**src/rtl/hilo_mdu_ctrl.sv**
```systemverilog
// hilo_mdu_ctrl: sequences multi-cycle ALU multiply/divide and owns the HI/LO pair.
// Operands are registered into the ALU and held for a fixed number of cycles.
// Result/Result2 are then captured into LO/HI. MTHI/MTLO write HI/LO directly from IDLE.
module hilo_mdu_ctrl #(
    parameter int WIDTH      = 32,
    parameter int MUL_CYCLES = 4,
    parameter int DIV_CYCLES = 8
) (
    input  logic             clk,
    input  logic             rst,
    input  logic             start,
    input  logic [1:0]       op,
    input  logic [WIDTH-1:0] rs_val,
    input  logic [WIDTH-1:0] rt_val,
    input  logic             abort,
    output logic [WIDTH-1:0] alu_x,
    output logic [WIDTH-1:0] alu_y,
    output logic [3:0]       alu_s,
    input  logic [WIDTH-1:0] alu_result,
    input  logic [WIDTH-1:0] alu_result2,
    output logic [WIDTH-1:0] hi,
    output logic [WIDTH-1:0] lo,
    output logic             busy,
    output logic             done,
    output logic             div_by_zero
);

    localparam int MAX_CYCLES = (MUL_CYCLES > DIV_CYCLES) ? MUL_CYCLES : DIV_CYCLES;
    // One extra value of headroom keeps the width >= 1 even when both counts are 1.
    localparam int CNT_W      = $clog2(MAX_CYCLES + 1);

    localparam logic [1:0] OP_MUL  = 2'b00;
    localparam logic [1:0] OP_DIV  = 2'b01;
    localparam logic [1:0] OP_MTHI = 2'b10;
    localparam logic [1:0] OP_MTLO = 2'b11;

    localparam logic [3:0] ALU_S_MUL = 4'd3;
    localparam logic [3:0] ALU_S_DIV = 4'd4;

    localparam logic [CNT_W-1:0] MUL_CNT_INIT = CNT_W'(MUL_CYCLES - 1);
    localparam logic [CNT_W-1:0] DIV_CNT_INIT = CNT_W'(DIV_CYCLES - 1);

    typedef enum logic [1:0] {
        ST_IDLE = 2'd0,
        ST_RUN  = 2'd1,
        ST_DONE = 2'd2
    } state_t;

    state_t           state_q;
    logic [CNT_W-1:0] cnt_q;
    logic             dz_q;
    logic [WIDTH-1:0] alu_x_q;
    logic [WIDTH-1:0] alu_y_q;
    logic [3:0]       alu_s_q;
    logic [WIDTH-1:0] hi_q;
    logic [WIDTH-1:0] lo_q;

    // Sequencer: accepts requests in IDLE, counts the hold time in RUN, pulses DONE.
    always_ff @(posedge clk or posedge rst) begin
        if (rst) begin
            state_q <= ST_IDLE;
            cnt_q   <= '0;
            dz_q    <= 1'b0;
            alu_x_q <= '0;
            alu_y_q <= '0;
            alu_s_q <= '0;
            hi_q    <= '0;
            lo_q    <= '0;
        end else if (abort) begin
            // Flush wins over everything, including a same-cycle start in IDLE.
            state_q <= ST_IDLE;
            dz_q    <= 1'b0;
        end else begin
            unique case (state_q)
                ST_IDLE: begin
                    if (start) begin
                        unique case (op)
                            OP_MUL: begin
                                alu_x_q <= rs_val;
                                alu_y_q <= rt_val;
                                alu_s_q <= ALU_S_MUL;
                                cnt_q   <= MUL_CNT_INIT;
                                state_q <= ST_RUN;
                            end
                            OP_DIV: begin
                                if (rt_val == '0) begin
                                    // Divide by zero: skip the ALU, report straight away.
                                    dz_q    <= 1'b1;
                                    state_q <= ST_DONE;
                                end else begin
                                    alu_x_q <= rs_val;
                                    alu_y_q <= rt_val;
                                    alu_s_q <= ALU_S_DIV;
                                    cnt_q   <= DIV_CNT_INIT;
                                    state_q <= ST_RUN;
                                end
                            end
                            OP_MTHI: hi_q <= rs_val;
                            OP_MTLO: lo_q <= rs_val;
                            default: ;
                        endcase
                    end
                end
                ST_RUN: begin
                    if (cnt_q != '0) begin
                        cnt_q <= cnt_q - 1'b1;
                    end else begin
                        lo_q    <= alu_result;
                        hi_q    <= alu_result2;
                        state_q <= ST_DONE;
                    end
                end
                ST_DONE: begin
                    dz_q    <= 1'b0;
                    state_q <= ST_IDLE;
                end
                default: state_q <= ST_IDLE;
            endcase
        end
    end

    // Status decoded purely from registered state, so it is glitch-free.
    assign busy        = (state_q != ST_IDLE);
    assign done        = (state_q == ST_DONE);
    assign div_by_zero = (state_q == ST_DONE) && dz_q;

    assign alu_x = alu_x_q;
    assign alu_y = alu_y_q;
    assign alu_s = alu_s_q;
    assign hi    = hi_q;
    assign lo    = lo_q;

endmodule
```
**config.mk**
```make
export PLATFORM = asap7
export DESIGN_NAME = hilo_mdu_ctrl
export DESIGN_NICKNAME = d
export VERILOG_FILES = /design/src/rtl/hilo_mdu_ctrl.sv
export SDC_FILE = /design/constraint.sdc
export NUM_CORES = 1
export LEC_CHECK = 0
export ABC_AREA = 1
export BUFFER_PORTS_ARGS = -buffer_cell BUFx2_ASAP7_75t_R
export CORE_MARGIN = 1.5
export CORE_UTILIZATION = 45
export CORNER = WC
export CTS_CLUSTER_SIZE = 12
export DETAILED_ROUTE_END_ITERATION = 7
export GPL_ROUTABILITY_DRIVEN = 0
export PLACE_DENSITY = 0.78
export REMOVE_ABC_BUFFERS = 1
export SLEW_MARGIN = 0
export SYNTH_ARGS = -nofsm -noshare
export SYNTH_HDL_FRONTEND = slang
export SYNTH_SLANG_ARGS = --single-unit
```
**constraint.sdc**
```tcl
# times in ps, capacitances in fF
create_clock -name clk -period 845 [get_ports clk]
set_input_delay 0 -clock clk [delete_from_list [all_inputs] [get_ports clk]]
set_output_delay 0 -clock clk [all_outputs]
set_load 3 [all_outputs]
```
==> flow_summary.rst, run 1 <==
.. list-table::
   :header-rows: 1

   * - Metric
     - Value
   * - DRC Markers
     - 0
   * - IR drop worst, VDD
     - 2129 uV
   * - Vert. Die Dim
     - 18.71 um
   * - Worst Tran Pin Value
     - 264.7 ps
   * - Post-layout utilization of the core
     - 74.33%
   * - Type of origin of the critical path
     - flop
   * - Unrepaired setup endpoints after global routing
     - false
   * - Crit Path Category
     - reg -> reg
   * - Worst hold slack across all endpoints
     - 1.850 ps
   * - Total iterations of the first detailed-routing run
     - 4
   * - Final wirelength
     - 3.472 mm
   * - Final HPWL DP
     - 1.943 mm
   * - TritonCTS buffer count
     - 17
   * - Deepest clock path buffer count
     - 2
   * - Netlist area before placement
     - 111.0 um^2
   * - Count of buffers from port buffering
     - 267
   * - Post-route total power
     - 742.1 uW
   * - Switching part of the total power
     - 39.77%
   * - Seq cells post-synth
     - 137
   * - Placement-stage cell area
     - 135.9 um^2
   * - Net switching component of the power
     - 295.1 uW
   * - Power share of the sequential group
     - 32.9%
   * - Number of violations reported at the end of detailed-routing iteration 0
     - 172
   * - Clock slew at the register clock pins of the worst setup and hold paths
     - 26 ps
   * - Clock net sink count
     - 137
   * - Largest net degree at the start of global routing
     - 76
   * - Most common library cell in the layout ignoring fill and taps
     - BUFx2
   * - Power Dens Cells
     - 4143 mW/mm^2
   * - Endpoint type of the worst setup path
     - flop
   * - Vias in the first global route
     - 9143
   * - Clock Power Share
     - 19.3%
   * - Static leakage
     - 1815 nW
   * - Shortest clock period the worst path allows after layout
     - 626.8 ps
   * - Number of vias per cell after detailed routing
     - 5.855
   * - Post-Layout Inst Area
     - 179.1 um^2
   * - Fraction of power consumed by combinational cells
     - 47.8%
   * - Post-CTS repair timing setup buffer count
     - 0
   * - Dominant cell type by count on the critical path
     - BUFx2
   * - Required time worst endpoint
     - 932 ps
   * - Count of standard-cell rows
     - 57
   * - Slowest cell delay on critical path
     - 138 ps
   * - Max-slew headroom at the worst pin
     - 17.27%
   * - Pins Over Slew Limit
     - 0
   * - Total GRT Usage
     - 10.06%
   * - Proportion of layout cells with a drive suffix above 1
     - 52.88%
   * - Boundary pin count
     - 269
   * - Worst min-delay path category
     - in -> reg
   * - Cell chain of the critical path
     - AND3x1, OAI21x1, NOR2x2, BUFx2, NAND2x1, BUFx2, OAI21x1, BUFx2
   * - Average wire length per cell after detail routing
     - 1.858 um
   * - Top area cells in the synthesized netlist
     - DFFASRHQNx1 47%, OAI21x1 14%, NAND2x1 13%, INVx1 8.2%, OA21x2 6.1%
   * - Core box area
     - 241.0 um^2
   * - Count of yosys warnings during synthesis
     - 1
   * - Die area
     - 350.0 um^2
   * - Maximum fanout along the worst path
     - 24
   * - Average instance area after synthesis
     - 0.1341 um^2
   * - Number of diodes
     - 0
   * - Most used cells in the layout excluding fill and tap cells
     - 795 x BUFx2, 206 x INVx1, 170 x NAND2x1
   * - Growth of design area from synthesis to finish
     - 61.34%
   * - Cells after Synth
     - 828
   * - Sequential-to-total area share from yosys stat
     - 46.78%
   * - Max-cap violations
     - 0
   * - Count of cells resized by post-cts repair
     - 0
   * - Critical-path top delay cell
     - BUFx2
   * - Setup violators final
     - 0
   * - Final worst path period share
     - 74.18%
   * - Critical Path AT
     - 714 ps
   * - X dimension of the die
     - 18.71 um
   * - Hold buffer count at CTS
     - 271
   * - Synth top area share
     - 46.78%
   * - Root cell of the clock tree
     - BUFx4
   * - Number of routed nets with antenna violations
     - 0
   * - Cell taking the most area after synthesis
     - DFFASRHQNx1
   * - TritonCTS clock tree
     - done
   * - Insertion delay to the later sink of the worst-skew pair
     - 121 ps
   * - Global route total overflow
     - 0
   * - R2R Setup Slk
     - 218 ps
   * - Max H-tree Level
     - 4
   * - Initial core utilization
     - 46.07%
   * - Number of vias in the routed layout
     - 10940
   * - First-pass GRT wire length
     - 4.560 mm
   * - Maximum clock rate
     - 1595 MHz
   * - Final Net Count
     - 1876
   * - Fin. Hold Viols
     - 0
   * - Outcome
     - finished, final reports clean
   * - Cell Int Power
     - 445.2 uW
   * - Number of unique standard cell types used by synthesis
     - 25
   * - Clock Skews
     - 7.545 ps
[path summary, 6_finish.rpt]
path	startpoint	endpoint	cells past startpoint
max in group asynchronous	rst	alu_x[10]$_DFFE_PP0P_	7
setup reg to reg	state_q[0]$_DFFE_PP0P_	alu_x[19]$_DFFE_PP0P_	8
setup / recovery	state_q[0]$_DFFE_PP0P_	alu_x[19]$_DFFE_PP0P_	8
hold reg to reg	alu_s[1]$_DFFE_PP0P_	alu_s[1]$_DFFE_PP0P_	1
min in group asynchronous	rst	hi[12]$_DFFE_PP0P_	6
hold / removal	rs_val[12]	lo[12]$_DFFE_PP0P_	6
[layer usage]
metal	GRT usage [%]	vias up	wire, um
M2	22.00	5705	1057
M4	4.877	148	514
M5	3.014	0	135
M3	19.65	932	1764
M7	0	-	0
M1	-	4158	-
M6	0	0	0
[critical path: cells and delay by family (launching register included)]
family	cells	cell delay [ps]
simple gates	3	188
flops	1	120
compound gates	2	56
buf+inv	3	214
[cells in the mapped netlist]
cell type and number:
AND2x2 6, AND3x1 3, AND4x1 1, AO21x1 5
AOI211x1 1, AOI21x1 2, BUFx12f 5, BUFx2 11
BUFx3 10, BUFx4f 6, BUFx6f 8, DFFASRHQNx1 137
INVx1 208, INVx2 1, NAND2x1 170, NAND2x2 15
NAND3x1 5, NOR2x1 24, NOR2x2 2, OA211x2 1
OA21x2 66, OAI21x1 137, OR2x2 2, TIEHIx1 1
TIELOx1 1
[through the flow]
stage / worst slack [ps] / std cells / TNS [ps]
after detailed placement: 267.9 / 1313 / 0
after global placement: 280.2 / 1313 / 0
after CTS: 225.5 / 1616 / 0
final: 218.2 / 1869 / 0
after floorplan: -6.596 / 924 / -26.38
after global routing: 194.7 / 1869 / 0
[area by class of cell]
| class | instances | area [um^2] |
|---|---|---|
| tie cells | 138 | 6.036 |
| repair buffers | 799 | 58.54 |
| well taps | 114 | 3.324 |
| flip-flops and latches | 137 | 51.93 |
| clock inverters | 12 | 1.341 |
| multi-input cells | 440 | 45.02 |
| fillers | 950 | 61.88 |
| clock buffers | 20 | 3.689 |
| inverters | 209 | 9.244 |
[logic make-up after synthesis]
| kind of cell | count (synthesis) | share of synthesized area, % |
|---|---|---|
| other | 2 | 0.07879 |
| AO/OA/AOI/OAI | 212 | 21.33 |
| AND/OR/NAND/NOR | 228 | 19.20 |
| buffers and inverters | 249 | 12.62 |
| flip-flops | 137 | 46.78 |
[power by group through the flow]
stage | logic [mW] | registers, mW | clock network (mW)
final | 0.354 | 0.244 | 0.143
after global routing | 0.371 | 0.246 | 0.149
after CTS | 0.327 | 0.242 | 0.144
after detailed placement | 0.296 | 0.245 | 0
after global placement | 0.294 | 0.244 | 0
after floorplan | 0.215 | 0.243 | 0
[state kept, by name (all words and copies together) (netlist names)]
name / cells
alu_s: 2
hi: 32
lo: 32
alu_y: 32
state_q: 2
cnt_q: 4
alu_x: 32
dz_q: 1
Power figures use the tool's default switching activity.
==> run 2: changes to the inputs <==
Settings changed: ABC_AREA 1 to 0, PLACE_DENSITY 0.78 to 0.81.
Clock period 845 ps to 520 ps, I/O delays scaled along.
==> run 2 against run 1 <==
Effect of this change:
- global-route usage up 1.1 points
- final area fell by 3.9%
- highest routed layer unchanged
- the flow now finishes with violations (setup timing)
- sequential share of layout area up 1.2 points
- via count shrank 2.7%
- power grew 29%
- first-iteration DRC count down 9.3%
- wire length increased by 2.1%
- critical path depth down 1
- synthesized cell count fell by 10%
- flip-flop and latch count did not move
- setup slack got worse by 220 ps
==> flow_summary.rst, run 2 <==
.. list-table::
   :header-rows: 1

   * - Metric
     - Value
   * - Outcome
     - finished with violations
   * - Violations in the final reports
     - setup timing
   * - Hold depth
     - 6 (unchanged)
   * - Sequential-to-total area share from yosys stat
     - 46.51% (-0.26 points)
   * - Pins Over Slew Limit
     - 0 (unchanged)
   * - Number of filler instances in the final layout
     - 975 (+2.6%)
   * - TritonCTS buffer count
     - 17 (unchanged)
   * - Final wirelength
     - 3.544 mm (+2.1%)
   * - Worst min-delay path category
     - in -> reg
   * - Proportion of layout cells with a drive suffix above 1
     - 62.38% (+9.5 points)
   * - Cells after Synth
     - 744 (-10%)
   * - Most repeated cell in the gate-level netlist after synthesis
     - INVx1
   * - Largest net degree at the start of global routing
     - 66 (-13%)
   * - Number of vias in the routed layout
     - 10650 (-2.7%)
   * - Synth top area share
     - 46.51% (-0.26 points)
   * - Combined buffer and inverter count along the critical path
     - 3 (unchanged)
   * - Core box area
     - 241.8 um^2 (+0.34%)
   * - Most common library cell in the layout ignoring fill and taps
     - BUFx2
   * - Endpoint type of the worst setup path
     - flop
   * - Crit Path Category
     - reg -> reg
   * - Average wire length per cell after detail routing
     - 2.134 um (+15%)
   * - Critical Path AT
     - 610 ps (-104 ps)
   * - Max-cap violations
     - 0 (unchanged)
   * - Final HPWL DP
     - 2.126 mm (+9.4%)
   * - TritonCTS clock tree
     - done
   * - Clock Skews
     - 8.662 ps (+1.117 ps)
   * - Endpoint, Worst Hold
     - alu_y[20]$_DFFE_PP0P_
   * - Number of routed nets with antenna violations
     - 0 (unchanged)
   * - Slowest cell delay on critical path
     - 122 ps (-16 ps)
   * - Top area cells in the synthesized netlist
     - DFFASRHQNx1 47%, AO211x2 14%, OA21x2 12%, INVx1 5.6%, NAND2x1 5.6%
   * - Setup violators final
     - 3 (+3)
   * - Total GRT Usage
     - 11.13% (+1.1 points)
   * - Post-CTS repair timing setup buffer count
     - 0 (unchanged)
   * - Global route total overflow
     - 0 (unchanged)
   * - Critical-path top delay cell
     - DFFASRHQNx1
   * - Number of vias per cell after detailed routing
     - 6.412 (+9.5%)
   * - Number of violations reported at the end of detailed-routing iteration 0
     - 156 (-9.3%)
   * - X dimension of the die
     - 18.75 um (+0.24%)
   * - Count of standard-cell rows
     - 57 (unchanged)
   * - Final worst path period share
     - 100.3% (+26 points)
   * - Vias in the first global route
     - 9550 (+4.5%)
   * - Unrepaired setup endpoints after global routing
     - false
   * - Worst Tran Pin Value
     - 187.0 ps (-77.76 ps)
   * - Cell taking the most area after synthesis
     - DFFASRHQNx1
   * - Count of yosys warnings during synthesis
     - 1 (unchanged)
   * - RR Startpoint
     - state_q[0]$_DFFE_PP0P_
   * - Boundary pin count
     - 269 (unchanged)
   * - Maximum fanout along the worst path
     - 65 (+170%)
   * - Vert. Die Dim
     - 18.75 um (+0.24%)
   * - Top Family by Delay on Critical Path
     - buffers and inverters
   * - Clock slew at the register clock pins of the worst setup and hold paths
     - 25 ps (about the same)
   * - Most used cells in the layout excluding fill and tap cells
     - 679 x BUFx2, 141 x INVx1, 137 x DFFASRHQNx1, 137 x TIEHIx1, 131 x OA21x2
   * - Fin. Hold Viols
     - 0 (unchanged)
   * - FF-to-FF path depth
     - 7 (-1)
   * - Max-slew headroom at the worst pin
     - 41.57% (+24 points)
   * - Terminus of the critical flop-to-flop path
     - alu_x[3]$_DFFE_PP0P_
   * - Growth of design area from synthesis to finish
     - 54.22%
   * - Number of standard cells in the layout, taps in and fillers out
     - 1661 (-11%)
   * - Cell types with the highest counts after synthesis
     - 142 x INVx1, 137 x DFFASRHQNx1, 131 x OA21x2
   * - Number of unique standard cell types used by synthesis
     - 27 (+8.0%)
   * - Required time worst endpoint
     - 608 ps (-324 ps)
   * - Die area
     - 351.6 um^2 (+0.47%)
   * - DRC Markers
     - 0 (unchanged)
   * - Count of buffers from port buffering
     - 267 (unchanged)
   * - Netlist area before placement
     - 111.7 um^2 (+0.56%)
   * - Shortest clock period the worst path allows after layout
     - 521.5 ps (-105.3 ps)
   * - Startpoint of the tightest hold check path
     - rt_val[20]
   * - Initial core utilization
     - 46.17% (+0.10 points)
   * - Final total negative setup slack
     - -2.521 ps (-2.521 ps)
   * - Type of origin of the critical path
     - flop
   * - Average instance area after synthesis
     - 0.1501 um^2 (+12%)
   * - Number of cells after detailed placement
     - 1228 (-6.5%)
   * - Deepest clock path buffer count
     - 2 (unchanged)
   * - Worst setup slack after layout
     - -1.499 ps (-219.7 ps)
   * - Logic depth of the worst setup path including buffers
     - 7 (-1)
   * - Root cell of the clock tree
     - BUFx4
   * - Final Net Count
     - 1668 (-11%)
   * - Cell chain of the critical path
     - AND2x2, INVx1, OR4x1, BUFx8, AO211x2, BUFx2, OA21x2
   * - Clock net sink count
     - 137 (unchanged)
   * - Total iterations of the first detailed-routing run
     - 4 (unchanged)
   * - Main flop type after synthesis
     - DFFASRHQNx1
   * - Async S/R FF share, synth
     - 100.0% (unchanged)
   * - Insertion delay to the later sink of the worst-skew pair
     - 122 ps (about the same)
   * - Max H-tree Level
     - 4 (unchanged)
   * - IR drop worst, VDD
     - 3020 uV (+42%)
   * - Power Dens Cells
     - 5577 mW/mm^2 (+35%)
   * - Maximum clock rate
     - 1918 MHz (+20%)
   * - Number of diodes
     - 0 (unchanged)
   * - R2R Setup Slk
     - -1 ps (-220 ps)
   * - First-pass GRT wire length
     - 4.958 mm (+8.7%)
   * - Seq cells post-synth
     - 137 (unchanged)
   * - Post-layout utilization of the core
     - 71.20% (-3.1 points)
   * - Static leakage
     - 1750 nW (-3.5%)
-- run 2: cell types whose count changed after synthesis, moves of 15 or more --
cell,change
OAI21x1,-135
BUFx2,+30
AND2x2,+30
NAND2x1,-99
NAND2x2,-15
AO211x2,+65
INVx1,-66
NOR2x1,-24
OA21x2,+65
AO21x1,+61
-- run 2: final cells by class --
type	instances	area (um^2)	area share, %
clock buffer	23	4.432	2.574
clock inverter	9	1.137	0.6605
inverter	142	6.255	3.633
multi-input combinational	405	47.81	27.76
sequential	137	51.93	30.16
tap	114	3.324	1.931
tie	138	6.036	3.505
timing repair buffer	693	51.26	29.77
-- run 2: cell families (layout without fill, tap and decap cells) --
logic type	count (synthesis)	count (layout)	synth area share, %
other	2	138	0.07835
buffers and inverters	200	867	10.62
DFF	137	137	46.51
and+or+nand+nor	131	131	10.73
AOI/OAI and AO/OA	274	274	32.06
-- run 2: per-stage QoR --
step / cell area [um^2] / hold slack (ps) / total power, mW / setup slack, ps
global route: 172.2 / 2.902 / 0.9868 / 1.513
finish: 172.2 / 8.838 / 0.9602 / -1.499
detailed placement: 137.3 / 59.87 / 0.6614 / 51.16
global placement: 137.3 / 59.35 / 0.6578 / 63.03
CTS: 161.4 / -62.96 / 0.9353 / 20.39
floorplan: 112.0 / 31.20 / 0.5588 / -658.6
-- run 2: how the worst max path moves through the flow --
stage | endpoint | slack, ps | start
floorplan | alu_s[1]$_DFFE_PP0P_ | -659 | state_q[0]$_DFFE_PP0P_
global placement | alu_x[8]$_DFFE_PP0P_ | 63 | state_q[0]$_DFFE_PP0P_
detailed placement | alu_x[8]$_DFFE_PP0P_ | 51 | state_q[0]$_DFFE_PP0P_
CTS | alu_x[8]$_DFFE_PP0P_ | 20 | state_q[0]$_DFFE_PP0P_
global route | alu_x[23]$_DFFE_PP0P_ | 2 | state_q[0]$_DFFE_PP0P_
finish | alu_x[3]$_DFFE_PP0P_ | -1 | state_q[0]$_DFFE_PP0P_
-- run 2: report_power, final --
part | switching (mW) | internal, mW
Clock | 0.106 | 0.146
Combinational | 0.183 | 0.182
Sequential | 0.0341 | 0.307
Total | 0.323 | 0.636
-- run 2: timing repair --
action	CTS	global route
hold endpoints to repair	189	52
setup endpoints to repair	0	29
hold buffers	253	148
-- run 2: routing by layer --
layer  GRT usage, %  vias up  wire length, um
M2            21.56     5623             1010
M5            4.694        0              249
M1                -     3871                -
M6                0        0                0
M3            23.92      943             1856
M7                0        -                0
M4            4.179      214              427
-- run 2: tightest hold or removal path, stage by stage --
cell,delay [ps]
BUFx2,23
BUFx2,27
BUFx2,28
AO211x2,28
BUFx2,27
OA21x2,23
==> run 3: changes to the inputs <==
Clock period 520 ps to 431 ps, I/O delays scaled along.
==> run 3 against run 2 <==
Effect of this change:
- the flow still finishes with violations (setup timing)
- setup slack better by 0.79 ps
- global-route usage grew 0.28 points
- worst hold slack lost 0.59 ps
- sequential power increased by 21%
- via count up 2.5%
- wire length grew 6.2%
- clock power grew 13%
- first-iteration DRC count rose by 24%
- utilization increased by 0.45 points
- cell count rose by 0.96%
- largest power group unchanged
- critical path type unchanged
- clock-buffer cell count is 3 lower
==> flow_summary.rst, run 3 (synthesis gave the netlist of run 2 again) <==
.. list-table::
   :header-rows: 1

   * - Metric
     - Value
   * - Top Family by Delay on Critical Path
     - simple AND/OR/NAND/NOR gates
   * - Boundary pin count
     - 269 (unchanged)
   * - Final Net Count
     - 1684 (+0.96%)
   * - Number of diodes
     - 0 (unchanged)
   * - Clock slew at the register clock pins of the worst setup and hold paths
     - 24 ps (about the same)
   * - Critical Path AT
     - 521 ps (-89 ps)
   * - Max-cap violations
     - 0 (unchanged)
   * - Number of filler instances in the final layout
     - 919 (-5.7%)
   * - Number of vias in the routed layout
     - 10920 (+2.5%)
   * - Power Dens Cells
     - 6618 mW/mm^2 (+19%)
   * - Maximum clock rate
     - 2316 MHz (+21%)
   * - Worst hold slack across all endpoints
     - 8.247 ps (-0.5910 ps)
   * - Critical-path top delay cell
     - DFFASRHQNx1
   * - Vias in the first global route
     - 9514 (-0.38%)
   * - First-pass GRT wire length
     - 5.057 mm (+2.0%)
   * - TritonCTS clock tree
     - done
   * - Deepest clock path buffer count
     - 2 (unchanged)
   * - Insertion delay to the later sink of the worst-skew pair
     - 122 ps (about the same)
   * - IR drop worst, VDD
     - 3407 uV (+13%)
   * - Most common library cell in the layout ignoring fill and taps
     - BUFx2
   * - Unrepaired setup endpoints after global routing
     - true
   * - Global route total overflow
     - 0 (unchanged)
   * - Total GRT Usage
     - 11.41% (+0.28 points)
   * - Root cell of the clock tree
     - BUFx4
   * - Pins Over Slew Limit
     - 0 (unchanged)
   * - Max H-tree Level
     - 4 (unchanged)
   * - Count of buffers from port buffering
     - 267 (unchanged)
   * - FF-to-FF path depth
     - 6 (-1)
   * - Outcome
     - finished with violations
   * - Static leakage
     - 1767 nW (+0.92%)
   * - TritonCTS buffer count
     - 17 (unchanged)
   * - Number of vias per cell after detailed routing
     - 6.510 (+1.5%)
   * - Most used cells in the layout excluding fill and tap cells
     - 684 x BUFx2, 141 x INVx1, 137 x DFFASRHQNx1, 137 x TIEHIx1, 131 x OA21x2
   * - Proportion of layout cells with a drive suffix above 1
     - 62.76% (+0.39 points)
   * - Post-Layout Inst Area
     - 173.3 um^2 (+0.63%)
   * - Largest net degree at the start of global routing
     - 51 (-23%)
   * - Initial core utilization
     - 46.17% (unchanged)
   * - Vert. Die Dim
     - 18.75 um (unchanged)
   * - Logic depth of the worst setup path including buffers
     - 6 (-1)
   * - Violations in the final reports
     - setup timing
   * - Clock Skews
     - 8.524 ps (-0.1383 ps)
   * - X dimension of the die
     - 18.75 um (unchanged)
   * - Total iterations of the first detailed-routing run
     - 4 (unchanged)
   * - Worst setup slack after layout
     - -0.7137 ps (+0.7854 ps)
   * - Hold depth
     - 6 (unchanged)
   * - Core box area
     - 241.8 um^2 (unchanged)
   * - Worst min-delay path category
     - in -> reg
   * - Slowest cell delay on critical path
     - 99 ps (-24 ps)
   * - Shortest clock period the worst path allows after layout
     - 431.7 ps (-89.79 ps)
   * - DRC Markers
     - 0 (unchanged)
   * - Final HPWL DP
     - 2.207 mm (+3.8%)
   * - Crit Path Category
     - reg -> reg
   * - Count of standard-cell rows
     - 57 (unchanged)
   * - Average wire length per cell after detail routing
     - 2.244 um (+5.2%)
   * - Required time worst endpoint
     - 520 ps (-88 ps)
   * - Fin. Hold Viols
     - 0 (unchanged)
   * - Placement-stage cell area
     - 139.0 um^2 (+1.3%)
   * - Worst Tran Pin Value
     - 161.2 ps (-25.76 ps)
   * - Final total negative setup slack
     - -0.9087 ps (+1.613 ps)
   * - Max-slew headroom at the worst pin
     - 49.62% (+8.0 points)
   * - Final worst path period share
     - 100.2% (-0.12 points)
   * - Number of routed nets with antenna violations
     - 0 (unchanged)
   * - Cell chain of the critical path
     - AND4x1, NAND2x1, AO221x2, BUFx5, NAND2x1, OA21x2
   * - Final wirelength
     - 3.763 mm (+6.2%)
   * - Growth of design area from synthesis to finish
     - 55.20%
   * - Endpoint type of the worst setup path
     - flop
   * - Number of violations reported at the end of detailed-routing iteration 0
     - 194 (+24%)
   * - Combined buffer and inverter count along the critical path
     - 1 (-2)
   * - Clock net sink count
     - 137 (unchanged)
   * - Setup violators final
     - 2 (-1)
   * - Die area
     - 351.6 um^2 (unchanged)
   * - Dominant cell type by count on the critical path
     - NAND2x1
   * - Maximum fanout along the worst path
     - 24 (-63%)
   * - Type of origin of the critical path
     - flop
run 3: report_power, final:
group	switching, mW	total, mW	internal, mW	leakage [nW]
clock	0.128	0.285	0.157	97.4
combinational	0.226	0.449	0.222	1310
sequential	0.0416	0.413	0.371	362
total	0.396	1.15	0.750	1770
run 3: layout make-up:
type / count / area [um^2] / share of cell area (%)
repair buffers: 709 / 52.97 / 30.57
flip-flops and latches: 137 / 51.93 / 29.97
multi-input cells: 405 / 47.81 / 27.59
inverters: 142 / 6.255 / 3.610
tie cells: 138 / 6.036 / 3.483
clock buffers: 20 / 3.849 / 2.221
well taps: 114 / 3.324 / 1.918
clock inverters: 12 / 1.108 / 0.6395
run 3: repair_timing:
action / in CTS / in global routing
setup endpoints to repair: 0 / 68
endpoints found under the hold margin: 184 / 90
setup buffers: 0 / 0
hold buffers: 256 / 144
run 3: stage by stage:
step / util (%) / setup slack, ps / power (mW) / cells
floorplan: - / -747.6 / 0.6740 / 822
global placement: 57.47 / 14.18 / 0.7978 / 1245
detailed placement: 57.47 / 9.108 / 0.8022 / 1245
CTS: 67.28 / 1.696 / 1.117 / 1533
global route: 71.65 / -8.768 / 1.177 / 1677
finish: 71.65 / -0.7137 / 1.147 / 1677
run 3: worst paths after layout:
check                                          start                    end  slack [ps]
worst max-delay path            cnt_q[3]$_DFFE_PP0P_     lo[18]$_DFFE_PP0P_        -0.7
worst max register to register  cnt_q[3]$_DFFE_PP0P_     lo[18]$_DFFE_PP0P_        -0.7
worst min register to register  cnt_q[3]$_DFFE_PP0P_   cnt_q[3]$_DFFE_PP0P_          87
min in group asynchronous                        rst  alu_x[26]$_DFFE_PP0P_          10
max in group asynchronous                        rst  alu_x[29]$_DFFE_PP0P_         348
worst min-delay path                           op[1]   cnt_q[2]$_DFFE_PP0P_           8
run 3: routing by layer:
metal	share of wire, %	wire (um)	vias up	track usage [%]
M1	-	-	3904	-
M2	28	1059	5739	22.04
M3	52	1971	1066	24.85
M4	12	451	202	3.877
M5	7.3	273	4	4.867
M6	0	0	2	0
M7	0.21	8	-	0
run 3: tightest hold or removal path, stage by stage:
cell     delay (ps)
BUFx2            19
BUFx2            34
OA21x2           38
OR4x1            22
AO21x1           23
AOI22x1          15
